### src/rtl/s444_bist_pkg.sv
// Shared types and helpers for the s444 BIST sequencer: FSM state encoding,
// the 16-bit polynomial used by both the pattern LFSR and the MISR, and seed fixup.
package s444_bist_pkg;

  localparam int SIG_W = 16;

  // Taps at bits 15, 13, 12 and 10.
  localparam logic [SIG_W-1:0] POLY16 = 16'hB400;

  typedef enum logic [2:0] {
    IDLE   = 3'd0,
    FLUSH  = 3'd1,
    RUN    = 3'd2,
    DRAIN  = 3'd3,
    DONE_S = 3'd4
  } state_e;

  // An all-zero seed would lock the LFSR, so it is replaced by 1.
  function automatic logic [SIG_W-1:0] seed_fix(input logic [SIG_W-1:0] s);
    return (s == '0) ? {{(SIG_W-1){1'b0}}, 1'b1} : s;
  endfunction

  function automatic logic [SIG_W-1:0] lfsr_step(input logic [SIG_W-1:0] x);
    return {x[SIG_W-2:0], ^(x & POLY16)};
  endfunction

endpackage

### src/rtl/bist_lfsr16.sv
// 16-bit shift register used both as the pattern LFSR (xor_i tied 0) and as the
// output-compacting MISR. Load has priority over shift.
module bist_lfsr16
  import s444_bist_pkg::*;
#(
  parameter logic [SIG_W-1:0] RST_VAL = '0
) (
  input  logic             clk_i,
  input  logic             rst_ni,
  input  logic             load_i,
  input  logic [SIG_W-1:0] load_val_i,
  input  logic             en_i,
  input  logic [SIG_W-1:0] xor_i,
  output logic [SIG_W-1:0] q_o
);

  logic [SIG_W-1:0] state_q;
  logic [SIG_W-1:0] state_d;

  always_comb begin
    state_d = state_q;
    if (load_i) begin
      state_d = load_val_i;
    end else if (en_i) begin
      state_d = lfsr_step(state_q) ^ xor_i;
    end
  end

  always_ff @(posedge clk_i) begin
    if (!rst_ni) begin
      state_q <= RST_VAL;
    end else begin
      state_q <= state_d;
    end
  end

  assign q_o = state_q;

endmodule

### src/rtl/s444_bist_ctrl.sv
// BIST sequencer for the s444 core: flush, PAT_CNT LFSR patterns, MISR compaction
// and golden compare. Optional ABORT input enabled by defining S444_BIST_ABORT_EN.
module s444_bist_ctrl
  import s444_bist_pkg::*;
#(
  parameter int               N_IN      = 3,
  parameter int               N_OUT     = 6,
  parameter int               PAT_CNT   = 256,
  parameter int               FLUSH_CYC = 2,
  parameter logic [N_IN-1:0]  FLUSH_VEC = 3'b001,
  parameter logic [SIG_W-1:0] SEED      = 16'hACE1
) (
  input  logic             CLOCK,
  input  logic             RESET_N,
  input  logic             START,
  input  logic [SIG_W-1:0] GOLDEN,
  input  logic [N_OUT-1:0] CUT_OUT,
`ifdef S444_BIST_ABORT_EN
  input  logic             ABORT,
`endif
  output logic [N_IN-1:0]  CUT_IN,
  output logic             BUSY,
  output logic             DONE,
  output logic             PASS,
  output logic [SIG_W-1:0] SIGNATURE,
  output state_e           DBG_STATE
);

  localparam int PC_W = $clog2(PAT_CNT + 1);
  localparam int FC_W = $clog2(FLUSH_CYC + 1);
  localparam logic [PC_W-1:0]  PAT_LAST   = PC_W'(PAT_CNT - 1);
  localparam logic [FC_W-1:0]  FLUSH_LAST = FC_W'(FLUSH_CYC - 1);
  localparam logic [SIG_W-1:0] SEED_FIX   = seed_fix(SEED);

  state_e           state_q, state_d;
  logic [PC_W-1:0]  pat_cnt_q, pat_cnt_d;
  logic [FC_W-1:0]  flush_cnt_q, flush_cnt_d;
  logic [N_IN-1:0]  cut_in_q, cut_in_d;
  logic             busy_q, done_q;
  logic [SIG_W-1:0] lfsr_q;
  logic [SIG_W-1:0] misr_q;
  logic             abort_w, abort_hit;
  logic             busy_state;
  logic             lfsr_load, lfsr_en, misr_load, misr_en;

`ifdef S444_BIST_ABORT_EN
  assign abort_w = ABORT;
`else
  assign abort_w = 1'b0;
`endif

  assign busy_state = (state_q == FLUSH) || (state_q == RUN) || (state_q == DRAIN);
  assign abort_hit  = abort_w && busy_state;

  always_comb begin
    state_d     = state_q;
    pat_cnt_d   = pat_cnt_q;
    flush_cnt_d = flush_cnt_q;
    unique case (state_q)
      IDLE, DONE_S: begin
        if (START) begin
          state_d     = FLUSH;
          flush_cnt_d = '0;
        end
      end
      FLUSH: begin
        if (flush_cnt_q == FLUSH_LAST) begin
          state_d   = RUN;
          pat_cnt_d = '0;
        end else begin
          flush_cnt_d = flush_cnt_q + FC_W'(1);
        end
      end
      RUN: begin
        if (pat_cnt_q == PAT_LAST) begin
          state_d = DRAIN;
        end else begin
          pat_cnt_d = pat_cnt_q + PC_W'(1);
        end
      end
      DRAIN:   state_d = DONE_S;
      default: state_d = IDLE;
    endcase
    if (abort_hit) begin
      state_d = IDLE;
    end

    // CUT_IN is registered, so it is built from the value the LFSR will hold next cycle.
    cut_in_d = '0;
    if (state_d == FLUSH) begin
      cut_in_d = FLUSH_VEC;
    end else if (state_d == RUN) begin
      cut_in_d = (state_q == RUN) ? N_IN'(lfsr_step(lfsr_q)) : SEED_FIX[N_IN-1:0];
    end
  end

  assign lfsr_load = (state_q == FLUSH);
  assign lfsr_en   = (state_q == RUN);
  assign misr_load = (state_q == FLUSH);
  // The core answers one cycle late, so capture runs from the second RUN cycle through DRAIN.
  assign misr_en   = (((state_q == RUN) && (pat_cnt_q != '0)) || (state_q == DRAIN)) && !abort_hit;

  always_ff @(posedge CLOCK) begin
    if (!RESET_N) begin
      state_q     <= IDLE;
      pat_cnt_q   <= '0;
      flush_cnt_q <= '0;
      cut_in_q    <= '0;
      busy_q      <= 1'b0;
      done_q      <= 1'b0;
    end else begin
      state_q     <= state_d;
      pat_cnt_q   <= pat_cnt_d;
      flush_cnt_q <= flush_cnt_d;
      cut_in_q    <= cut_in_d;
      busy_q      <= (state_d == FLUSH) || (state_d == RUN) || (state_d == DRAIN);
      done_q      <= (state_d == DONE_S);
    end
  end

  bist_lfsr16 #(
    .RST_VAL (SEED_FIX)
  ) u_pat_lfsr (
    .clk_i      (CLOCK),
    .rst_ni     (RESET_N),
    .load_i     (lfsr_load),
    .load_val_i (SEED_FIX),
    .en_i       (lfsr_en),
    .xor_i      ({SIG_W{1'b0}}),
    .q_o        (lfsr_q)
  );

  bist_lfsr16 #(
    .RST_VAL ({SIG_W{1'b0}})
  ) u_misr (
    .clk_i      (CLOCK),
    .rst_ni     (RESET_N),
    .load_i     (misr_load),
    .load_val_i ({SIG_W{1'b0}}),
    .en_i       (misr_en),
    .xor_i      ({{(SIG_W-N_OUT){1'b0}}, CUT_OUT}),
    .q_o        (misr_q)
  );

  assign CUT_IN    = cut_in_q;
  assign BUSY      = busy_q;
  assign DONE      = done_q;
  // Combinational so a GOLDEN change while parked in DONE_S is reflected immediately.
  assign PASS      = done_q && (misr_q == GOLDEN);
  assign SIGNATURE = misr_q;
  assign DBG_STATE = state_q;

endmodule

### config.mk
export PLATFORM = asap7
export DESIGN_NAME = s444_bist_ctrl
export DESIGN_NICKNAME = d
export VERILOG_FILES = /design/src/rtl/s444_bist_pkg.sv /design/src/rtl/bist_lfsr16.sv /design/src/rtl/s444_bist_ctrl.sv
export SDC_FILE = /design/constraint.sdc
export NUM_CORES = 1
export LEC_CHECK = 0
export BUFFER_PORTS_ARGS = -buffer_cell BUFx2_ASAP7_75t_R
export CAP_MARGIN = 20
export CORE_MARGIN = 0.5
export CORE_UTILIZATION = 40
export CORNER = BC
export CTS_CLUSTER_SIZE = 12
export DETAILED_ROUTE_END_ITERATION = 12
export PLACE_DENSITY_LB_ADDON = 0.08
export SLEW_MARGIN = 5
export SYNTH_ARGS = -nofsm -noshare
export SYNTH_HDL_FRONTEND = slang
export SYNTH_SLANG_ARGS = --single-unit
export TNS_END_PERCENT = 50
### constraint.sdc
# times in ps, capacitances in fF
create_clock -name CLOCK -period 655 [get_ports CLOCK]
set_clock_uncertainty 20 [all_clocks]
set_input_delay 131 -clock CLOCK [delete_from_list [all_inputs] [get_ports CLOCK]]
set_output_delay 131 -clock CLOCK [all_outputs]
set_load 1 [all_outputs]
# == Word-level counts from Yosys, hierarchy flattened ==
# Index checks and enable logic that the tools add are counted.
# W data, S select, Z words.
# op_classes
n_reduce_logical,16
n_lt_le_gt_ge,0
eq_ne,15
bitwise_logic,4
shifts,0
add_sub_neg,2
muxes,13
mul,0
div_mod_pow,0
# ops
cell,count
$reduce_xor A16 Y1,2
$mux W9,2
$pmux W9 S2,1
$eq A16 B16 Y1,1
$xor A16 B6 Y16,1
$eq A3 B2 Y1 const B,4
$pmux W3 S4,1
$add A9 B1 Y9 const B,1
$eq A9 B8 Y1 const B,1
$mux W3,3
$reduce_bool A9 Y1,1
$eq A3 B1 Y1 const B,2
$eq A3 B3 Y1 const B,2
$ne A2 B2 Y1 const B,3
$reduce_and A3 Y1,2
$mux W2,2
$pmux W2 S2,1
$reduce_bool A2 Y1,2
$reduce_or A2 Y1,2
$reduce_or A4 Y1,1
$logic_not A3 Y1,1
$logic_or A1 B1 Y1,3
$mux W1,3
$not A1 Y1,3
4 further kinds,5
# totals
ff_bits,51
mem_bits_rw,0
wordCells,59
out_inout_bits,25
latch_bits,0
romBits,0
memories,0

# == Logic depth before layout (Yosys ltp) ==
# Gate-level depths: netlist (run 1).
# depth
word_depth,6
ltp_mapped,7
mapped_depth_nobuf,5

# == Modules after synthesis ==
# Synthesis (run 1) repeated with hierarchy kept, for this count alone.
# unflattened
cells_unflattened,389
hier_area_um2,48.668
# by_module_without_submodules
module,n_inst,area_per_inst_um2,cells_each,seq_area_each_um2
s444_bist_ctrl,1,18.021,146,5.249
bist_lfsr16 (u_misr),1,15.353,126,4.666
bist_lfsr16 (u_pat_lfsr),1,15.294,117,4.666

# == Worst setup path before layout (run 1) ==
# No wires, ideal clock.
# synth_timing
path_type,input to output
from,input port GOLDEN[15]
to,output port PASS
path_stages,5
arrival_ps,228.2
setup_slack_ps,275.8
cell_sequence,XNOR2x2 -> AO21x1 -> OR4x1 -> OR5x1 -> NOR2x1
# synth_between
elab_chain_len,2
# synth_rtl
element,line_no,source
start: declaration,s444_bist_ctrl.sv:16,"input logic [SIG_W-1:0] GOLDEN,"
$eq A16 B16 Y1,s444_bist_ctrl.sv:149,assign PASS = done_q && (misr_q == GOLDEN);
$logic_and A1 B1 Y1,s444_bist_ctrl.sv:149,
end: declaration,s444_bist_ctrl.sv:24,"output logic PASS,"
# No other way between the ends.

# == Final worst setup path (run 1) ==
# Same ends and word-level chain as after synthesis.

==> impl_metrics.csv, run 1 <==
group,metric,value,unit
outcome,status,"completed",
hold_path,worstHoldPathCells,1,
placement,port_buffers,49,
yosys,synthCells,284,
setup_path,r2r-end,"u_misr.q_o[0]",
sta,worst_pin_slew,145,ps
power,p_leak,27.1,nW
final_layout,fill_cells,462,
routing,m3WireLength,309,um
power,ir_drop,1210,uV
global_route,gr-total-overflow,0,
routing,wl_per_cell,1.69,um
routing,routed_via_density,6.55,
placement,hpwl,482,um
clocking,cts_root_buffer,"BUFx2",
yosys,yosysSeqAreaShare,0.391,
job,max-cap-violations,0,
setup_path,r2r_cells,5,
clocking,h-tree-depth,2,
clocking,hold_buffers,0,
global_route,grt_pass1_wl,1070,um
global_route,grt_usage,0.0734,
routing,dr.pass1.iters,4,
setup_path,crit_type,"in -> out",
clocking,path_clk_slew,34,ps
yosys,synth_seq_cells,50,
clocking,cts_resized,0,
routing,wl_m4,50,um
sta,fin_hold_ws,19.2,ps
die,rows,35,
sta,final.setup.tns,0,ps
clocking,postCtsSetupBuffers,0,
yosys,syn-cell-area,37.3,um2
power,p_per_area,4860,nW/um2
clocking,cts_sinks,50,
die,die_x,10.7,um
die,core,90.3,um2
clocking,cts_buffers,5,
final_layout,fin_util,0.466,
sta,final_max_slew_viol_count,0,
yosys,synth.distinct_cells,32,
routing,m2_length,288,um
hold_path,hold_start,"u_pat_lfsr.q_o[0]",
global_route,first_global_vias,2414,
setup_path,worstPathArrival,255,ps
sta,grt_setup_unrepaired,"false",
yosys,synth.net_count,309,
hold_path,hold_end,"CUT_IN[1]",
setup_path,crit_start,"GOLDEN[15]",
routing,vias,2579,
yosys,async_reset_ff_frac,0,
setup_path,required,504,ps
yosys,yosys_most_used_dff,"DFFHQNx1",
final_layout,diodes,0,
sta,hold_viol,0,
routing,drtAntennaViolNets,0,
sta,slew_headroom,0.546,
hold_path,hp-class,"reg -> reg",
final_layout,fin_nets,348,
setup_path,critPathLaunchType,"input port",
clocking,clock_latency,42,ps
placement,finalWeightedCongestion,0.525,
yosys,syn_avg_cell_area,0.131,um2
routing,drt_iter0_drc,59,
setup_path,ff2ff_setup_slack,382,ps
final_layout,area_growth,13.0,%
sta,fin_crit,406,ps
setup_path,cp_max_fo,1,
die,start_util,0.412,
final_layout,drive_gt1_frac,0.410,
sta,clock.fmax,2460,MHz
clocking,cts_tree,"done",
routing,drc,0,
die,num_io_pins,50,
sta,setup_violations,0,
sta,layout_worst_path_cycle_share,0.620,
routing,routed_wl,665,um
die,die_h,10.7,um
global_route,grt_max_degree,33,
setup_path,crit-reg2reg-launch,"pat_cnt_q[1]",
routing,highest_layer,"M5",
yosys,synth_warnings,1,
clocking,clock_path_buffers,2,
setup_path,endpoint_kind,"primary output",
die,die_area,113,um2
## worst max-delay path by stage
| stage | end | depth (start not counted) | slack, ps |
|---|---|---|---|
| 2_1_floorplan | PASS | 5 | 276 |
| 3_3_place_gp | PASS | 7 | 249 |
| 6_report | PASS | 7 | 249 |
| 3_5_place_dp | PASS | 7 | 248 |
| 4_1_cts | PASS | 7 | 249 |
| 5_1_grt | PASS | 7 | 245 |
## cell type report
| class | instances | area, um2 | area share |
|---|---|---|---|
| Multi-Input combinational cell | 178 | 19.6 | 0.466 |
| Clock buffer | 7 | 0.510 | 0.0121 |
| Tap cell | 70 | 2.04 | 0.0485 |
| Sequential cell | 50 | 14.6 | 0.346 |
| Timing Repair Buffer | 49 | 3.57 | 0.0848 |
| Inverter | 39 | 1.71 | 0.0405 |
| Clock inverter | 1 | 0.0729 | 0.00173 |
## cells in the final DEF (no fill, tap or decap), types with 2 or more instances in the layout
cell,instances
XNOR2x2,19
OA211x2,24
NOR3x1,2
AO22x1,2
OA21x2,10
AO21x1,18
OAI22x1,3
XOR2x2,3
OR5x1,3
BUFx2,56
AND4x1,6
AND2x2,13
OR4x1,4
INVx1,39
OR3x1,22
NAND2x1,19
OR2x2,2
NOR2x1,11
OAI21x1,3
DFFHQNx1,50
AND5x1,3
AND3x1,3
## flip-flops by register name, indices dropped and copies added, names as in the netlist
signal / count
flush_cnt_q: 2
u_misr.q_o: 16
CUT_IN: 3
u_pat_lfsr.q_o: 16
BUSY: 1
DBG_STATE: 3
pat_cnt_q: 9
## synth_stat cells, types with 2 or more instances
master / n / share of area
AND4x1: 6 / 0.016
INVx1: 39 / 0.046
BUFx3: 2 / 0.0047
BUFx2: 14 / 0.027
NOR2x1: 11 / 0.026
OAI21x1: 3 / 0.0094
AO22x1: 2 / 0.0070
OA21x2: 10 / 0.027
AND5x1: 3 / 0.0094
OR4x1: 4 / 0.011
NAND2x1: 19 / 0.045
XNOR2x2: 19 / 0.082
AND2x2: 13 / 0.031
AND3x1: 3 / 0.0070
OAI22x1: 3 / 0.012
OR3x1: 22 / 0.052
AO21x1: 18 / 0.042
XOR2x2: 3 / 0.013
NOR3x1: 2 / 0.0086
OR5x1: 3 / 0.0094
OA211x2: 24 / 0.075
OR2x2: 2 / 0.0047
DFFHQNx1: 50 / 0.39
## power breakdown
group | leakage (nW) | internal (W) | switching [W] | total [W]
combinational | 18.8 | 0.0000164 | 0.0000160 | 0.0000325
sequential | 7.90 | 0.000118 | 0.00000229 | 0.000120
clock | 0.353 | 0.0000152 | 0.0000366 | 0.0000518
## critical path: stages
cell and delay, ps:
BUFx2 11, XNOR2x2 24, AO21x1 15, OR4x1 24, OR5x1 28, NOR2x1 8
BUFx2 14
## cell families (layout without fill, tap and decap cells)
logic type / after synthesis / in the layout / synth area share
simple gates: 91 / 91 / 0.235
compound gates: 65 / 65 / 0.197
buf+inv: 56 / 96 / 0.0818
flops: 50 / 50 / 0.391
xor+xnor: 22 / 22 / 0.0947
## through the flow
stage | power (W) | setup WS [ps] | cells | cell area [um2]
finish | 0.000205 | 249 | 394 | 42.1
floorplan | 0.000152 | 276 | 284 | 37.3
global route | 0.000210 | 245 | 394 | 42.1
detailed placement | 0.000158 | 248 | 386 | 41.5
CTS | 0.000206 | 249 | 394 | 42.1
global placement | 0.000158 | 249 | 386 | 41.5
## routing by layer
layer | GRT usage | vias up
M1 | - | 1042
M2 | 0.180 | 1376
M3 | 0.139 | 126
M4 | 0.0217 | 35
M5 | 0.0183 | 0
M6 | 0 | 0
M7 | 0 | -
No activity file was read; power rests on OpenSTA's default activity.
==> run 2: changes to the inputs <==
- ABC_AREA: default -> 1
- clock period: 655 -> 360 ps (I/O delays scaled with it)
==> run 2 against run 1 <==
  * Cell count is 11% higher
  * Register-to-register slack got worse by 280 ps
  * Combinational power increased by 84%
  * Clock power grew to 2.9 times the previous value
  * Synthesized cell count is 12% higher
  * Hold slack got worse by 2.7 ps
  * Sequential cell count is the same
  * First-iteration DRC count down 31%
  * Highest routed layer unchanged
  * Power increased by 110%
==> impl_metrics.csv, run 2 <==
group,metric,value,unit
outcome,status,"completed",
die,num_io_pins,50,
final_layout,fin_util,0.466,
sta,layout_worst_path_cycle_share,0.766,
yosys,yosys_most_used_dff,"DFFHQNx1",
routing,routed_via_density,5.97,
global_route,gr-total-overflow,0,
setup_path,worstPathArrival,184,ps
clocking,clock_latency,42,ps
setup_path,cpPeakStageDelay,44,ps
sta,fin_crit,276,ps
final_layout,design_area,46.6,um2
setup_path,crit_slowest_cell,"DFFHQNx1",
placement,finalWeightedCongestion,0.517,
sta,grt_setup_unrepaired,"false",
final_layout,layout_commonest_cell,"BUFx2",
clocking,cts_resized,0,
yosys,synth.net_count,342,
die,start_util,0.407,
clocking,path_clk_slew,35,ps
final_layout,fin_nets,387,
setup_path,cp_max_fo,5,
final_layout,drive_gt1_frac,0.303,
clocking,cts_buffers,5,
clocking,cts_tree,"done",
setup_path,cpLargestDelayFamily,"simple AND/OR/NAND/NOR gates",
sta,hold_viol,0,
yosys,synth_most_common_cell,"INVx1",
clocking,hold_buffers,0,
setup_path,required,268,ps
sta,worst_pin_slew,115,ps
routing,wl_m4,44,um
yosys,async_reset_ff_frac,0,
yosys,syn-cell-area,40.6,um2
clocking,h-tree-depth,2,
job,max-cap-violations,0,
yosys,synth_top_area_frac,0.359,
routing,drt_iter0_drc,41,
setup_path,critPathLaunchType,"flip-flop",
routing,vias,2611,
clocking,postCtsSetupBuffers,0,
setup_path,ff2ff_setup_slack,103,ps
yosys,synth.distinct_cells,33,
final_layout,mostFrequentLayoutCells,"54 x BUFx2, 51 x INVx1, 50 x DFFHQNx1",
final_layout,area_growth,14.6,%
yosys,synth_seq_cells,50,
setup_path,crit_type,"reg -> out",
global_route,grt_pass1_wl,1140,um
sta,setup_violations,0,
power,p_total,0.000430,W
die,die_x,11.1,um
die,rows,37,
power,p_leak,28.3,nW
setup_path,critPathBufInv,2,
placement,port_buffers,49,
global_route,grt_usage,0.0712,
global_route,gr-usage-m2,0.170,
yosys,synthCells,317,
final_layout,stdcell_count,437,
global_route,use_m4,0.0211,
clocking,clock_path_buffers,2,
power,p_per_area,9230,nW/um2
die,die_area,123,um2
setup_path,worstPathCellList,"INVx1, AOI22x1, NAND2x1, NOR3x1, NAND2x1, NOR3x1, BUFx2",
sta,final.setup.tns,0,ps
global_route,grt_util_m3,0.140,
global_route,busiest_layer,"M2",
placement,placed_area,45.4,um2
placement,hpwl,512,um
placement,placed_cells,429,
yosys,synth_warnings,1,
sta,slew_headroom,0.642,
routing,drc,0,
sta,clock.fmax,3630,MHz
setup_path,endpoint_kind,"primary output",
final_layout,diodes,0,
yosys,synth.cells.most_frequent,"51 x INVx1, 50 x DFFHQNx1, 44 x NAND2x1",
die,die_h,11.1,um
yosys,syn_avg_cell_area,0.128,um2
routing,m3WireLength,315,um
routing,routed_wl,673,um
sta,final_max_slew_viol_count,0,
routing,drtAntennaViolNets,0,
global_route,first_global_vias,2539,
hold_path,hp-class,"reg -> reg",
power,ir_drop,2650,uV
yosys,yosysTopAreaCell,"DFFHQNx1",
yosys,yosysSeqAreaShare,0.359,
routing,wl_per_cell,1.54,um
yosys,ys_top_cells_by_area,"DFFHQNx1 36%, NAND2x1 9.5%, AOI21x1 7.2%, INVx1 5.5%, OAI21x1 4.6%",
routing,m2_length,299,um
clocking,cts_sinks,50,
global_route,grt_max_degree,31,
routing,dr.pass1.iters,3,
die,core,99.8,um2
clocking,cts_root_buffer,"BUFx2",
run 2: cell types whose count changed after synthesis, sizes merged, moves of 4 or more:
cell and delta:
AOI21 +25, BUF -4, AOI22 +5, INV +15, XNOR2 -10, AND4 -4
NAND3 +6, OAI21 +13, NAND2 +27, XOR2 +4, NOR2 +14, OA211 -20
OR3 -22
run 2: power breakdown:
group          total [W]  internal [W]  switching, W
Sequential      0.000218      0.000214    0.00000393
Combinational  0.0000598     0.0000239     0.0000359
Clock           0.000152     0.0000817     0.0000698
run 2: cells by family after synthesis:
family / share of synthesized area
AO/OA/AOI/OAI: 0.246
XOR/XNOR: 0.0632
buffers and inverters: 0.0879
flip-flops: 0.359
AND/OR/NAND/NOR: 0.244
run 2: through the flow:
stage	hold slack, ps	worst slack (ps)
after floorplan	13.2	132
after global placement	14.9	103
after detailed placement	15.0	102
after CTS	17.1	82.6
after global routing	19.2	75.5
final	16.5	84.3
run 2: per-layer routing:
| metal | vias up | share of wire |
|---|---|---|
| M7 | - | 0 |
| M6 | 0 | 0 |
| M5 | 0 | 0.019 |
| M4 | 27 | 0.065 |
| M3 | 95 | 0.47 |
| M2 | 1389 | 0.44 |
| M1 | 1100 | - |
run 2: path summary, 6_finish.rpt:
path	end	cells after the start	from
max reg2reg	u_misr.q_o[7]	7	DBG_STATE[2]
min	flush_cnt_q[1]	1	flush_cnt_q[1]
min reg2reg	flush_cnt_q[1]	1	flush_cnt_q[1]
max	PASS	7	u_misr.q_o[12]
run 2: cell type report:
type / instances / area, um2
Clock buffer: 8 / 1.15
Multi-Input combinational cell: 200 / 22.5
Sequential cell: 50 / 14.6
Fill cell: 539 / 53.2
Tap cell: 74 / 2.16
Timing Repair Buffer: 51 / 3.75
Inverter: 54 / 2.45
==> run 3: changes to the inputs <==
- clock period: 360 -> 280 ps (I/O delays scaled with it)
==> run 3 against run 2 <==
  * First-iteration DRC count is 34% lower
  * Critical path depth stayed put
  * Sequential cell count stayed put
  * Design area is 0.16% lower
  * Register-to-register slack worse by 55 ps
  * Combinational power is 30% higher
  * Non-clock buffer count is 2 higher
  * Critical endpoint unchanged
==> impl_metrics.csv, run 3 (synthesis results as in run 2) <==
group,metric,value,unit
power,p_leak,28.2,nW
power,ir_drop,3700,uV
sta,hold_viol,0,
global_route,gr-total-overflow,0,
die,start_util,0.407,
setup_path,worstPathCellList,"INVx1, AOI22x1, NAND2x1, NOR3x1, NAND2x1, NOR3x1, BUFx2",
final_layout,fin_util,0.466,
setup_path,crit_type,"reg -> out",
power,p_per_area,11200,nW/um2
placement,finalWeightedCongestion,0.526,
routing,dr.pass1.iters,2,
sta,clock.fmax,3870,MHz
setup_path,worstPathArrival,183,ps
die,die_h,11.1,um
clocking,hold_buffers,0,
setup_path,cpPeakStageDelay,44,ps
clocking,cts_resized,0,
placement,hpwl,541,um
setup_path,critPathLaunchType,"flip-flop",
outcome,status,"completed",
setup_path,critPathBufInv,2,
final_layout,final-seq-area,14.6,um2
final_layout,layout_commonest_cell,"BUFx2",
clocking,path_clk_slew,33,ps
setup_path,crit_slowest_cell,"DFFHQNx1",
routing,drc,0,
clocking,postCtsSetupBuffers,0,
hold_path,hp-class,"in -> reg",
die,num_io_pins,50,
sta,final.setup.tns,0,ps
sta,slew_headroom,0.657,
placement,port_buffers,49,
job,max-cap-violations,0,
global_route,first_global_vias,2559,
routing,wl_per_cell,1.60,um
final_layout,area_growth,14.4,%
routing,drt_iter0_drc,27,
setup_path,endpoint_kind,"primary output",
global_route,grt_pass1_wl,1160,um
sta,fin_hold_ws,14.1,ps
sta,fin_crit,258,ps
clocking,clock_latency,42,ps
routing,routed_wl,703,um
die,die_x,11.1,um
global_route,grt_usage,0.0724,
final_layout,multi_input_area,22.5,um2
clocking,cts_tree,"done",
sta,layout_worst_path_cycle_share,0.923,
final_layout,diodes,0,
sta,grt_setup_unrepaired,"false",
routing,routed_via_density,5.95,
routing,drtAntennaViolNets,0,
die,die_area,123,um2
final_layout,mostFrequentLayoutCells,"54 x BUFx2, 51 x INVx1, 50 x DFFHQNx1",
clocking,cts_buffers,5,
setup_path,required,204,ps
final_layout,fill_cells,555,
clocking,h-tree-depth,2,
global_route,grt_max_degree,28,
clocking,clock_path_buffers,2,
placement,dp_slack,50.3,ps
final_layout,fin_nets,389,
clocking,cts_sinks,50,
sta,fin_ws,21.5,ps
sta,setup_violations,0,
final_layout,drive_gt1_frac,0.307,
setup_path,cp_max_fo,5,
clocking,cts_root_buffer,"BUFx2",
setup_path,cpLargestDelayFamily,"simple AND/OR/NAND/NOR gates",
routing,vias,2610,
sta,final_max_slew_viol_count,0,
die,rows,37,
sta,worst_pin_slew,110,ps
die,core,99.8,um2
-- run 3: cell types whose count changed in the layout (fill, tap and decap cells not counted), sizes merged --
cell and change:
INV +1, BUF +1
-- run 3: path summary, 6_finish.rpt --
kind | slack (ps) | startpoint | cells after the start | to
min | 14 | RESET_N | 2 | DBG_STATE[2]
max reg2reg | 48 | DBG_STATE[1] | 6 | u_pat_lfsr.q_o[2]
min reg2reg | 16 | flush_cnt_q[1] | 1 | flush_cnt_q[1]
max | 22 | u_misr.q_o[12] | 7 | PASS
-- run 3: worst reg2reg max path: stages, from the launching register on --
cell and delay [ps]:
DFFHQNx1 63, INVx3 16, NAND3x2 23, INVx2 20, BUFx3 38, OA21x2 29, OA21x2 15
-- run 3: per-layer routing --
metal,up-vias,part of all wire,global-route usage,wire [um]
M7,-,0,0,0
M6,0,0,0,0
M5,0,0.020,0.0167,14
M4,25,0.054,0.0201,38
M3,94,0.48,0.142,334
M2,1387,0.45,0.174,315
M1,1104,-,-,-
-- run 3: where the power goes --
group | total, W | internal (W) | switching (W)
Combinational | 0.0000778 | 0.0000313 | 0.0000464
Clock | 0.000164 | 0.0000754 | 0.0000884
Sequential | 0.000280 | 0.000275 | 0.00000504
Total | 0.000522 | 0.000382 | 0.000140
-- run 3: stage by stage --
step           total power (W)  cell area, um2  std cells
3_3_place_gp          0.000369            45.6        431
5_1_grt               0.000536            46.5        439
2_1_floorplan         0.000352            40.6        317
4_1_cts               0.000526            46.5        439
6_report              0.000522            46.5        439
3_5_place_dp          0.000369            45.6        431
-- run 3: final cells by class --
| type | instances | share of cell area |
|---|---|---|
| clock buffer | 7 | 0.0179 |
| clock inverter | 1 | 0.00157 |
| inverter | 54 | 0.0527 |
| multi-input combinational | 200 | 0.483 |
| sequential | 50 | 0.314 |
| tap | 74 | 0.0464 |
| timing repair buffer | 53 | 0.0844 |
